[config.mk]
export PLATFORM = ihp-sg13g2
export DESIGN_NAME = pipeline_hazard_ctrl
export DESIGN_NICKNAME = d
export VERILOG_FILES = /design/src/rtl/pipeline_hazard_ctrl.sv
export SDC_FILE = /design/constraint.sdc
export NUM_CORES = 1
export LEC_CHECK = 0
export ABC_AREA = 1
export BUFFER_PORTS_ARGS = -buffer_cell sg13g2_buf_2
export CAP_MARGIN = 20
export CORE_UTILIZATION = 30
export DETAILED_ROUTE_END_ITERATION = 7
export PLACE_DENSITY = 0.6
export SYNTH_ARGS = -nofsm -noshare
export SYNTH_HDL_FRONTEND = slang
export SYNTH_SLANG_ARGS = --single-unit
[constraint.sdc]
create_clock -name clk -period 2.6 [get_ports clk]
set_input_delay 0.26 -clock clk [delete_from_list [all_inputs] [get_ports clk]]
set_output_delay 0.26 -clock clk [all_outputs]
set_load 0.01 [all_outputs]
[src/rtl/pipeline_hazard_ctrl.sv]
// rtl/pipeline_hazard_ctrl.sv - hazard, flush, freeze and forwarding control for the 5-stage pipe
//
// Purpose: sequences the IF/ID, ID/EX and EX/MEM pipeline registers.
//   Load-use hazards bubble ID/EX while holding PC and IF/ID.
//   Taken branches resolved in MEM flush the younger stages.
//   A busy data memory freezes the whole pipe.
//   Also drives the EX-stage forwarding selects and keeps saturating stall/flush counters.
// Ports:
//   clk, rst                        clock, synchronous active-high reset
//   id_order, ex_order              instruction words in ID and EX
//   ex_MemRead                      EX instruction is a load
//   mem_RegWrite, mem_write_reg     MEM-stage register write and its destination
//   wb_RegWrite, wb_write_reg       WB-stage register write and its destination
//   mem_branch_taken, mem_wait      branch resolved taken in MEM / data memory busy
//   pc_write, ifid_write, idex_write  register load enables
//   idex_bubble                     ID/EX loads NOP controls
//   ifid_flush, idex_flush, exmem_flush  register clears
//   fwd_a, fwd_b                    ALU operand selects: 00 regfile, 10 MEM, 01 WB
//   stall_cycles, flush_events      saturating event counters
module pipeline_hazard_ctrl #(
    parameter int CNT_W = 16
) (
    input  logic             clk,
    input  logic             rst,
    input  logic [31:0]      id_order,
    input  logic [31:0]      ex_order,
    input  logic             ex_MemRead,
    input  logic             mem_RegWrite,
    input  logic [4:0]       mem_write_reg,
    input  logic             wb_RegWrite,
    input  logic [4:0]       wb_write_reg,
    input  logic             mem_branch_taken,
    input  logic             mem_wait,
    output logic             pc_write,
    output logic             ifid_write,
    output logic             idex_write,
    output logic             idex_bubble,
    output logic             ifid_flush,
    output logic             idex_flush,
    output logic             exmem_flush,
    output logic [1:0]       fwd_a,
    output logic [1:0]       fwd_b,
    output logic [CNT_W-1:0] stall_cycles,
    output logic [CNT_W-1:0] flush_events
);

    typedef enum logic [1:0] {
        RUN        = 2'd0,
        WAIT       = 2'd1,
        FLUSH_PEND = 2'd2
    } state_t;

    localparam logic [CNT_W-1:0] CNT_ONE = 1;

    state_t state, state_next;

    logic [5:0] id_op;
    logic [4:0] rs_id, rt_id, rs_ex, rt_ex;
    logic       id_reads_rt;
    logic       load_use;
    logic       br_pending;
    logic       flush_now;
    logic       flush_cycle;
    logic       unused_bits;

    assign id_op = id_order[31:26];
    assign rs_id = id_order[25:21];
    assign rt_id = id_order[20:16];
    assign rs_ex = ex_order[25:21];
    assign rt_ex = ex_order[20:16];
    assign unused_bits = ^{id_order[15:0], ex_order[31:26], ex_order[15:0]};

    // R-type, sw and beq read rt as a source; other opcodes use rt as a destination.
    assign id_reads_rt = (id_op == 6'h00) || (id_op == 6'h2b) || (id_op == 6'h04);

    assign load_use = ex_MemRead && (rt_ex != 5'd0) &&
                      ((rt_ex == rs_id) || (id_reads_rt && (rt_ex == rt_id)));

    // A branch that arrived while memory was busy is remembered by the FLUSH_PEND state.
    assign br_pending  = (state == FLUSH_PEND);
    assign flush_now   = mem_branch_taken || br_pending;
    assign flush_cycle = !rst && !mem_wait && flush_now;

    always_ff @(posedge clk) begin
        if (rst) begin
            state <= RUN;
        end else begin
            state <= state_next;
        end
    end

    always_comb begin
        state_next  = RUN;
        pc_write    = 1'b1;
        ifid_write  = 1'b1;
        idex_write  = 1'b1;
        idex_bubble = 1'b0;
        ifid_flush  = 1'b0;
        idex_flush  = 1'b0;
        exmem_flush = 1'b0;
        if (rst) begin
            pc_write    = 1'b0;
            ifid_write  = 1'b0;
            idex_write  = 1'b0;
            idex_bubble = 1'b1;
            ifid_flush  = 1'b1;
            idex_flush  = 1'b1;
            exmem_flush = 1'b1;
        end else if (mem_wait) begin
            pc_write   = 1'b0;
            ifid_write = 1'b0;
            idex_write = 1'b0;
            state_next = flush_now ? FLUSH_PEND : WAIT;
        end else if (flush_now) begin
            // PC loads the branch target; the younger stages are cleared.
            ifid_flush  = 1'b1;
            idex_flush  = 1'b1;
            exmem_flush = 1'b1;
        end else if (load_use) begin
            // Single-cycle stall: next cycle the load has moved on and ex_MemRead drops.
            pc_write    = 1'b0;
            ifid_write  = 1'b0;
            idex_bubble = 1'b1;
        end
    end

    function automatic logic [1:0] fwd_sel(input logic [4:0] src);
        if (mem_RegWrite && (mem_write_reg != 5'd0) && (mem_write_reg == src)) begin
            return 2'b10;
        end else if (wb_RegWrite && (wb_write_reg != 5'd0) && (wb_write_reg == src)) begin
            return 2'b01;
        end
        return 2'b00;
    endfunction

    always_comb begin
        fwd_a = 2'b00;
        fwd_b = 2'b00;
        if (!rst) begin
            fwd_a = fwd_sel(rs_ex);
            fwd_b = fwd_sel(rt_ex);
        end
    end

    always_ff @(posedge clk) begin
        if (rst) begin
            stall_cycles <= '0;
            flush_events <= '0;
        end else begin
            if (!pc_write && (stall_cycles != '1)) begin
                stall_cycles <= stall_cycles + CNT_ONE;
            end
            if (flush_cycle && (flush_events != '1)) begin
                flush_events <= flush_events + CNT_ONE;
            end
        end
    end

endmodule

==> summary.txt, run 1 <==
Cells and area
  • Layout cell share with drive strength beyond 1: 0.258
  • Nets: 515
  • Ant. Diodes: 0
  • Area growth from synthesis to layout: 25.8%
  • # fillers: 963

Clock network
  • Root Driver: buf_4
  • Clock tree sinks: 34
  • Clock transition at the registers of the reported paths: 0.04 ns
  • CTS tree: done
  • Clock Latency Late Sink: 0.23 ns
  • Post-CTS Setup Bufs: 0
  • CTS Hold Buffers Added: 0
  • Max clock buf depth: 2
  • H-Tree Depth: 3
  • CTS resizes: 0
  • Cts bufs inserted: 9

Floorplan
  • Num ports: 124
  • Floorplan row count: 31
  • Die area: 23600 µm²
  • Core ar.: 13800 µm²
  • Die width: 154 µm
  • Initial Util: 0.305
  • Tap cells: 0
  • Die Y: 154 µm

Detailed routing
  • DRT Wirelength: 9390 µm
  • Initial DRT Pass Iterations: 5
  • Post-route antenna net violation count: 0
  • Routed WL per cell: 21.4 µm
  • Vias/cell: 5.06
  • DR iter-0 viols: 108
  • Residual DRC: 0
  • Via count: 2217

Synth
  • Seq cells post-synth: 34
  • Average cell area after synthesis: 13.7 µm²
  • Sequential area share after synthesis: 0.394
  • Top FF cell, synth: dfrbpq_1
  • Most common cell in the netlist: nand2_1
  • Yosys warning count: 1
  • Netlist cell types: 26
  • Yosys top cell area share: 0.394
  • Commonest cells in the netlist: nand2_1 (49), dfrbpq_1 (34), a21oi_1 (32)
  • Mapped Area: 4230 µm²
  • Top cell type by total area after synthesis: dfrbpq_1
  • Post-synthesis cell count: 308
  • Top area cells in the synthesized netlist: dfrbpq_1 (39%), nand2_1 (8.4%), a21oi_1 (6.9%)

Timing
  • Worst slew pin tran: 0.321 ns
  • RSZ-0062 raised after global routing: false
  • Pins Over Slew Limit: 0
  • Setup TNS: 0 ns
  • Final setup fails: 0
  • Skew final: 0.00330 ns
  • Tmin final: 2.03 ns
  • FMAX: 0.493 GHz
  • Max-fanout violation count: 0
  • Final worst-path cycle share: 0.780
  • Final setup margin: 0.572 ns
  • Relative slew margins: 0.872
  • Final Hold Vio Count: 0

Worst setup path
  • Critical setup path kind: flip-flop to flip-flop
  • Slowest CP cell: nand3_1
  • Crit path DAT: 2.13 ns
  • Worst path max stage delay: 0.31 ns
  • Worst path most repeated cell: nor3_2
  • Setup crit end kind: flip-flop
  • Crit-path cells: nand2_2, nor3_2, nand4_1, nor3_2, nand4_1, nor3_2, nand3_1, buf_1, nand2_1, nand2_1, a21oi_1
  • Startpoint types: flip-flop
  • Crit path max fanout: 8
  • Critical Path RT: 2.70 ns

Placed design
  • GPL Wtd Cong: 0.471
  • Place WS: 0.578 ns
  • HPWL after DPL: 7750 µm
  • IO buf count: 85

Worst hold path
  • Hold Crit Class: input pin to flip-flop

Global route
  • Grt total ovfl: 0
  • Largest net degree at the start of global routing: 9
  • Antenna violations before repair: 0
  • Global-route wire length before repair: 14500 µm
  • Total GRT Usage: 0.0550
  • Number of global-route vias before repair: 2232

Flow run
  • Max-cap violations: 0

Power
  • Lkg Pwr: 538 nW
  • Max VDD drop: 6.56 mV
  • PD cells: 206 nW/µm²

Run status
  • Status: completed
-- metal layers --
metal | wire, µm | track usage | up-vias | part of all wire
Metal2 | 5750 | 0.155 | 954 | 0.61
Metal5 | 0 | 0 | - | 0
Metal3 | 3570 | 0.0750 | 16 | 0.38
Metal1 | - | - | 1247 | -
Metal4 | 80 | 0 | 0 | 0.0085
-- final timing paths --
path                         from              end  slack, ns  depth (start not counted)
setup / recovery  flush_events[1]  flush_events[5]       0.57                         11
hold / removal           mem_wait         state[0]       0.22                          3
setup reg to reg  flush_events[1]  flush_events[5]       0.57                         11
hold reg to reg   flush_events[6]  flush_events[6]       0.31                          2
-- layout make-up --
class / count / area (µm²) / area share
Inverter: 31 / 172 / 0.0324
Clock buffer: 9 / 131 / 0.0246
Sequential cell: 34 / 1670 / 0.313
Timing Repair Buffer: 94 / 836 / 0.157
Multi-Input combinational cell: 230 / 2230 / 0.420
Clock inverter: 6 / 32.7 / 0.00614
Tie cell: 34 / 247 / 0.0464
-- state kept, by name, summed over array words and instances, names as in the netlist --
| name | flops |
|---|---|
| state | 2 |
| flush_events | 16 |
| stall_cycles | 16 |
-- placed cells by master, fill, tap and decap left out, types with 4 or more instances in the layout --
master	instances
nand4_1	8
o21ai_1	8
nand2_2	8
buf_2	85
nand2_1	49
nor2b_1	12
xor2_1	16
xnor2_1	20
buf_4	9
buf_1	9
inv_1	35
nor4_1	4
nor2_1	23
dfrbpq_1	34
tiehi	34
nand3_1	20
a21oi_1	32
nor3_1	15
-- stage by stage --
stage               cells  power [mW]  hold WS [ns]   util  instance area (µm²)
finish                438        1.10         0.222  0.384                 5320
global placement      423       0.835         0.298  0.372                 5150
global route          438        1.15         0.206  0.384                 5320
floorplan             341       0.787         0.300      -                 4470
detailed placement    423       0.839         0.298  0.372                 5150
CTS                   438        1.11         0.205  0.384                 5320
-- report_power, final --
group | switching, mW | internal [mW] | total [mW]
clock network | 0.132 | 0.134 | 0.266
logic | 0.0618 | 0.0493 | 0.111
registers | 0.00363 | 0.715 | 0.719
-- critical path, delay by kind of cell, from the launching register on --
| family | cells | cell delay (ns) |
|---|---|---|
| DFF | 1 | 0.23 |
| and+or+nand+nor | 9 | 1.38 |
| AOI/OAI and AO/OA | 1 | 0.08 |
| buffers and inverters | 1 | 0.21 |
-- cell families (layout without fill, tap and decap cells) --
family | count (synthesis) | count (layout) | synth area share
AOI/OAI and AO/OA | 41 | 41 | 0.0893
and+or+nand+nor | 153 | 153 | 0.315
xor gates and xnor gates | 36 | 36 | 0.124
DFF | 34 | 34 | 0.394
other | 1 | 34 | 0.00172
buffers and inverters | 43 | 140 | 0.0760
(Power assumes the default switching activity.)
==> run 2: changes to the inputs <==
--- a/config.mk
+++ b/config.mk
@@ -5,12 +5,12 @@
 export SDC_FILE = /design/constraint.sdc
 export NUM_CORES = 1
 export LEC_CHECK = 0
-export ABC_AREA = 1
+export ABC_AREA = 0
 export BUFFER_PORTS_ARGS = -buffer_cell sg13g2_buf_2
 export CAP_MARGIN = 20
 export CORE_UTILIZATION = 30
 export DETAILED_ROUTE_END_ITERATION = 7
-export PLACE_DENSITY = 0.6
+export PLACE_DENSITY = 0.61
 export SYNTH_ARGS = -nofsm -noshare
 export SYNTH_HDL_FRONTEND = slang
 export SYNTH_SLANG_ARGS = --single-unit
==> constraint.sdc (replaced) <==
create_clock -name clk -period 2.1 [get_ports clk]
set_input_delay 0.21 -clock clk [delete_from_list [all_inputs] [get_ports clk]]
set_output_delay 0.21 -clock clk [all_outputs]
set_load 0.01 [all_outputs]
==> summary.txt, run 2 <==
Detailed routing
  • Residual DRC: 0 (unchanged)
  • Routed WL per cell: 22.9 µm (+6.7%)
  • Vias/cell: 5.25 (+3.8%)
  • DR iter-0 viols: 122 (+13%)
  • Via count: 2107 (-5.0%)
  • Post-route antenna net violation count: 0 (unchanged)
  • DRT Wirelength: 9180 µm (-2.3%)
  • Initial DRT Pass Iterations: 4 (-1)

Clock network
  • Clock transition at the registers of the reported paths: 0.04 ns (about the same)
  • CTS Hold Buffers Added: 0 (unchanged)
  • Post-CTS Setup Bufs: 0 (unchanged)
  • Max clock buf depth: 2 (unchanged)
  • Cts bufs inserted: 9 (unchanged)
  • Clock tree sinks: 34 (unchanged)
  • CTS tree: done
  • CTS resizes: 0 (unchanged)
  • H-Tree Depth: 3 (unchanged)
  • Clock Latency Late Sink: 0.22 ns (about the same)
  • Root Driver: buf_4

Synth
  • Post-synthesis cell count: 270 (-12%)
  • Sequential area share after synthesis: 0.400 (+0.00584)
  • Mapped Area: 4160 µm² (-1.5%)
  • Commonest cells in the netlist: dfrbpq_1 (34), nor2_1 (28), xor2_1 (25)
  • Top FF cell, synth: dfrbpq_1
  • Seq cells post-synth: 34 (unchanged)
  • Top cell type by total area after synthesis: dfrbpq_1
  • Netlist cell types: 29 (+12%)
  • Yosys top cell area share: 0.400 (+0.00584)
  • Top area cells in the synthesized netlist: dfrbpq_1 (40%), xor2_1 (8.7%), xnor2_1 (6.6%)
  • Most common cell in the netlist: dfrbpq_1
  • Yosys warning count: 1 (unchanged)
  • Average cell area after synthesis: 15.4 µm² (+12%)

Placed design
  • GPL Wtd Cong: 0.496 (+5.5%)
  • DP Area: 5090 µm² (-1.1%)
  • IO buf count: 85 (unchanged)
  • HPWL after DPL: 7670 µm (-0.94%)

Cells and area
  • Ant. Diodes: 0 (unchanged)
  • Largest regs: flush_events x16, stall_cycles x16, state x2
  • Final instance area: 5260 µm² (-1.1%)
  • Most used cells in the layout excluding fill and tap cells: buf_2 (85), dfrbpq_1 (34), tiehi (34), nor2_1 (28)
  • # fillers: 893 (-7.3%)
  • Nets: 478 (-7.2%)
  • Area growth from synthesis to layout: 26.3%
  • Layout cell share with drive strength beyond 1: 0.247 (-0.0111)
  • Leading cell type in the layout, fill and taps excluded: buf_2
  • Post-layout util: 0.396 (+0.0117)

Global route
  • Antenna violations before repair: 0 (unchanged)
  • Largest net degree at the start of global routing: 9 (unchanged)
  • Number of global-route vias before repair: 2193 (-1.7%)
  • Total GRT Usage: 0.0549 (-0.000163)
  • Grt total ovfl: 0 (unchanged)
  • Global-route wire length before repair: 14300 µm (-0.95%)

Floorplan
  • Tap cells: 0 (unchanged)
  • Core ar.: 13300 µm² (-4.0%)
  • Floorplan row count: 30 (-3.2%)
  • Initial Util: 0.314 (+0.00812)
  • Num ports: 124 (unchanged)
  • Die area: 23400 µm² (-1.1%)
  • Die Y: 153 µm (-0.57%)
  • Die width: 153 µm (-0.57%)

Worst hold path
  • Hold Crit Class: input pin to flip-flop

Flow run
  • Max-cap violations: 0 (unchanged)

Timing
  • FMAX: 0.604 GHz (+22%)
  • Max-fanout violation count: 0 (unchanged)
  • Worst slew pin tran: 0.393 ns (+0.0711 ns)
  • Final Hold Vio Count: 0 (unchanged)
  • Relative slew margins: 0.843 (-0.0284)
  • Final worst-path cycle share: 0.788 (+0.00854)
  • Final setup fails: 0 (unchanged)
  • RSZ-0062 raised after global routing: false
  • Fin Hold WS: 0.134 ns (-0.0878 ns)
  • Tmin final: 1.66 ns (-0.372 ns)
  • Setup TNS: 0 ns (unchanged)
  • Skew final: 0.00316 ns (-0.000139 ns)
  • Pins Over Slew Limit: 0 (unchanged)

Power
  • PD cells: 259 nW/µm² (+26%)
  • Lkg Pwr: 513 nW (-4.7%)
  • Max VDD drop: 2.69 mV (-59%)

Worst setup path
  • Crit path max fanout: 8 (unchanged)
  • Critical setup path kind: flip-flop to flip-flop
  • Crit path DAT: 1.76 ns (-0.37 ns)
  • Setup crit end kind: flip-flop
  • Startpoint types: flip-flop
  • Critical Path RT: 2.20 ns (-0.50 ns)

Run status
  • Status: completed
-- run 2: cell types whose count changed after synthesis, moves of 5 or more --
| cell | delta |
|---|---|
| nand2_1 | -41 |
| nand2_2 | -8 |
| and4_1 | +7 |
| a21oi_1 | -23 |
| nor3_1 | -5 |
| a21o_1 | +11 |
| nor2_1 | +5 |
| inv_1 | -10 |
| and2_1 | +8 |
| xor2_1 | +9 |
-- run 2: final timing paths --
path	slack, ns	endpoint	start	cells after the start
setup / recovery	0.44	stall_cycles[3]	stall_cycles[0]	8
hold / removal	0.13	state[0]	mem_branch_taken	2
setup reg to reg	0.44	stall_cycles[3]	stall_cycles[0]	8
hold reg to reg	0.34	stall_cycles[15]	stall_cycles[15]	2
-- run 2: kinds of logic (layout without fill, tap and decap cells) --
kind of cell           count (synthesis)  in the layout  synth area share
AO/OA/AOI/OAI                         37             37             0.101
AND/OR/NAND/NOR                      119            119             0.268
multiplexers                           3              3            0.0131
flip-flops                            34             34             0.400
buffers and inverters                 32            130            0.0632
other                                  1             34           0.00174
XOR/XNOR                              44             44             0.153
-- run 2: final cells by class --
class,count,area (µm²),share of cell area
Timing Repair Buffer,96,851,0.162
Clock inverter,6,32.7,0.00621
Multi-Input combinational cell,203,2230,0.424
Sequential cell,34,1670,0.317
Tie cell,34,247,0.0469
Clock buffer,9,131,0.0248
Inverter,19,103,0.0197
-- run 2: power breakdown --
group	switching, mW	total, mW	internal (mW)
sequential	0.00637	0.892	0.885
clock	0.165	0.330	0.165
combinational	0.0771	0.142	0.0644
total	0.248	1.36	1.12
-- run 2: per-stage QoR --
stage | setup slack, ns | total power [mW] | std cells
floorplan | 0.620 | 0.982 | 303
global placement | 0.327 | 1.04 | 386
detailed placement | 0.295 | 1.04 | 386
CTS | 0.409 | 1.38 | 401
global route | 0.275 | 1.43 | 401
finish | 0.444 | 1.36 | 401
-- run 2: worst max-delay path: stages (launching register included) --
cell and delay [ns]:
dfrbpq_1 0.24, and4_1 0.25, and4_1 0.20, and4_1 0.20, a221oi_1 0.08, buf_1 0.16, buf_1 0.18, a21o_1 0.16
a21oi_2 0.06
-- run 2: per-layer routing --
layer / GRT usage / up-vias / wire length (µm)
Metal5: 0 / - / 0
Metal1: - / 1173 / -
Metal3: 0.0745 / 22 / 3340
Metal2: 0.155 / 912 / 5750
Metal4: 0 / 0 / 89
==> run 3: changes to the inputs <==
--- a/config.mk
+++ b/config.mk
@@ -10,7 +10,7 @@
 export CAP_MARGIN = 20
 export CORE_UTILIZATION = 30
 export DETAILED_ROUTE_END_ITERATION = 7
-export PLACE_DENSITY = 0.61
+export PLACE_DENSITY = 0.63
 export SYNTH_ARGS = -nofsm -noshare
 export SYNTH_HDL_FRONTEND = slang
 export SYNTH_SLANG_ARGS = --single-unit
==> constraint.sdc (replaced) <==
create_clock -name clk -period 1.5 [get_ports clk]
set_input_delay 0.15 -clock clk [delete_from_list [all_inputs] [get_ports clk]]
set_output_delay 0.15 -clock clk [all_outputs]
set_load 0.01 [all_outputs]
==> summary.txt, run 3 (synthesis gave the netlist of run 2 again) <==
Run status
  • Status: completed

Worst setup path
  • Crit-path cells: nor2b_1, nor3_1, a21oi_1, a221oi_1, buf_4, buf_2, nand3_1, a21oi_2
  • Setup crit end kind: flip-flop
  • Slowest CP cell: nor3_1
  • Critical Path RT: 1.61 ns (-0.59 ns)
  • Crit path max fanout: 8 (unchanged)
  • WP buf/inv: 2 (unchanged)
  • RR Startpoint: state[1]
  • Worst path max stage delay: 0.24 ns (about the same)
  • Crit path DAT: 1.47 ns (-0.29 ns)
  • Reg2Reg Depth: 8 (unchanged)
  • Reg2reg end: stall_cycles[8]
  • FF-to-FF setup slack: 0.14 ns (-0.31 ns)
  • Delay-heaviest family, CP: simple AND/OR/NAND/NOR gates
  • Critical setup path kind: flip-flop to flip-flop
  • Startpoint types: flip-flop

Global route
  • Grt total ovfl: 0 (unchanged)
  • Largest net degree at the start of global routing: 9 (unchanged)
  • Number of global-route vias before repair: 2139 (-2.5%)
  • Global-route wire length before repair: 13900 µm (-3.3%)
  • Antenna violations before repair: 0 (unchanged)
  • Total GRT Usage: 0.0530 (-0.00191)

Cells and area
  • Register Area: 1670 µm² (unchanged)
  • Area growth from synthesis to layout: 29.2%
  • Most used cells in the layout excluding fill and tap cells: buf_2 (89), dfrbpq_1 (34), tiehi (34), nor2_1 (28)
  • Layout cell share with drive strength beyond 1: 0.257 (+0.00978)
  • Nets: 490 (+2.5%)
  • Multi-input logic area: 2240 µm² (+0.49%)
  • Leading cell type in the layout, fill and taps excluded: buf_2
  • Ant. Diodes: 0 (unchanged)
  • Largest regs: flush_events x16, stall_cycles x16, state x2
  • Cell Count, Final, Fillers Out: 413 (+3.0%)
  • # fillers: 869 (-2.7%)

Detailed routing
  • Post-route antenna net violation count: 0 (unchanged)
  • Via count: 2186 (+3.7%)
  • DR iter-0 viols: 74 (-39%)
  • Initial DRT Pass Iterations: 4 (unchanged)
  • Residual DRC: 0 (unchanged)
  • Routed WL per cell: 22.2 µm (-3.2%)
  • Vias/cell: 5.29 (+0.73%)
  • DRT Wirelength: 9150 µm (-0.32%)

Worst hold path
  • HP Start: mem_branch_taken
  • Hold EP: state[0]
  • Hold Path Cell Cnt: 2 (unchanged)
  • Hold Crit Class: input pin to flip-flop

Timing
  • Final Hold Vio Count: 0 (unchanged)
  • RSZ-0062 raised after global routing: false
  • Final setup fails: 0 (unchanged)
  • Worst slew pin tran: 0.285 ns (-0.108 ns)
  • Setup TNS: 0 ns (unchanged)
  • Relative slew margins: 0.886 (+0.0429)
  • Skew final: 0.00567 ns (+0.00251 ns)
  • Pins Over Slew Limit: 0 (unchanged)
  • Tmin final: 1.36 ns (-0.293 ns)
  • Fin Hold WS: 0.0691 ns (-0.0647 ns)
  • Final worst-path cycle share: 0.909 (+0.120)
  • Max-fanout violation count: 0 (unchanged)
  • FMAX: 0.734 GHz (+21%)

Flow run
  • Max-cap violations: 0 (unchanged)

Floorplan
  • Die area: 23400 µm² (unchanged)
  • Num ports: 124 (unchanged)
  • Die width: 153 µm (unchanged)
  • Initial Util: 0.314 (unchanged)
  • Tap cells: 0 (unchanged)
  • Core ar.: 13300 µm² (unchanged)
  • Die Y: 153 µm (unchanged)
  • Floorplan row count: 30 (unchanged)

Clock network
  • Clock tree sinks: 34 (unchanged)
  • Max clock buf depth: 2 (unchanged)
  • H-Tree Depth: 3 (unchanged)
  • Clock Latency Late Sink: 0.23 ns (about the same)
  • CTS Hold Buffers Added: 0 (unchanged)
  • Clock transition at the registers of the reported paths: 0.04 ns (about the same)
  • Cts bufs inserted: 9 (unchanged)
  • Root Driver: buf_4
  • CTS tree: done

Power
  • PD cells: 358 nW/µm² (+38%)
  • Max VDD drop: 11.7 mV (+330%)
  • Lkg Pwr: 511 nW (-0.42%)

Placed design
  • Dpl cells: 397 (+2.8%)
  • HPWL after DPL: 7580 µm (-1.2%)
  • IO buf count: 85 (unchanged)
  • GPL Wtd Cong: 0.490 (-1.2%)
-- run 3: cell types whose count changed in the layout (fill, tap and decap cells not counted), sizes merged --
cell,delta
buf,+12
-- run 3: layout make-up --
type	count	share of cell area
Multi-Input combinational cell	203	0.416
Sequential cell	34	0.310
Timing Repair Buffer	108	0.178
Tie cell	34	0.0459
Clock buffer	9	0.0243
Inverter	19	0.0192
Clock inverter	6	0.00607
-- run 3: per-stage QoR --
step	setup slack, ns	power, mW	utilization	instance area (µm²)
finish	0.137	1.92	0.405	5380
global placement	0.0115	1.47	0.391	5190
global route	0.0139	2.01	0.405	5380
detailed placement	0.00194	1.47	0.391	5190
floorplan	0.0203	1.38	-	4400
CTS	0.0597	1.95	0.403	5360
-- run 3: worst max-delay path by stage --
stage | slack (ns) | depth (start not counted) | start | endpoint
5_1_grt | 0.01 | 8 | stall_cycles[2] | stall_cycles[9]
6_report | 0.14 | 8 | state[1] | stall_cycles[8]
2_1_floorplan | 0.02 | 10 | stall_cycles[0] | stall_cycles[6]
4_1_cts | 0.06 | 8 | stall_cycles[2] | stall_cycles[8]
3_5_place_dp | 0.002 | 10 | ex_order[18] | stall_cycles[4]
3_3_place_gp | 0.01 | 10 | ex_order[16] | stall_cycles[8]
-- run 3: report_power, final --
part	switching [mW]	internal [mW]
clock	0.236	0.232
sequential	0.00607	1.24
combinational	0.113	0.0977
total	0.355	1.57
-- run 3: what timing repair did --
action	CTS	global route
setup buffers	0	1
resized for setup	0	2
endpoints found under the setup margin	0	8
-- run 3: worst register-to-register path, stage delays in order (launching register included) --
cell	delay [ns]
dfrbpq_1	0.17
nor2b_1	0.10
nor3_1	0.24
a21oi_1	0.14
a221oi_1	0.11
buf_4	0.16
buf_2	0.12
nand3_1	0.11
a21oi_2	0.08
-- run 3: per-layer routing --
layer	routed length (µm)	share of wire	vias to the layer above	track usage
Metal1	-	-	1197	-
Metal2	5530	0.60	951	0.149
Metal3	3430	0.37	38	0.0721
Metal4	191	0.021	0	0
Metal5	0	0	-	0
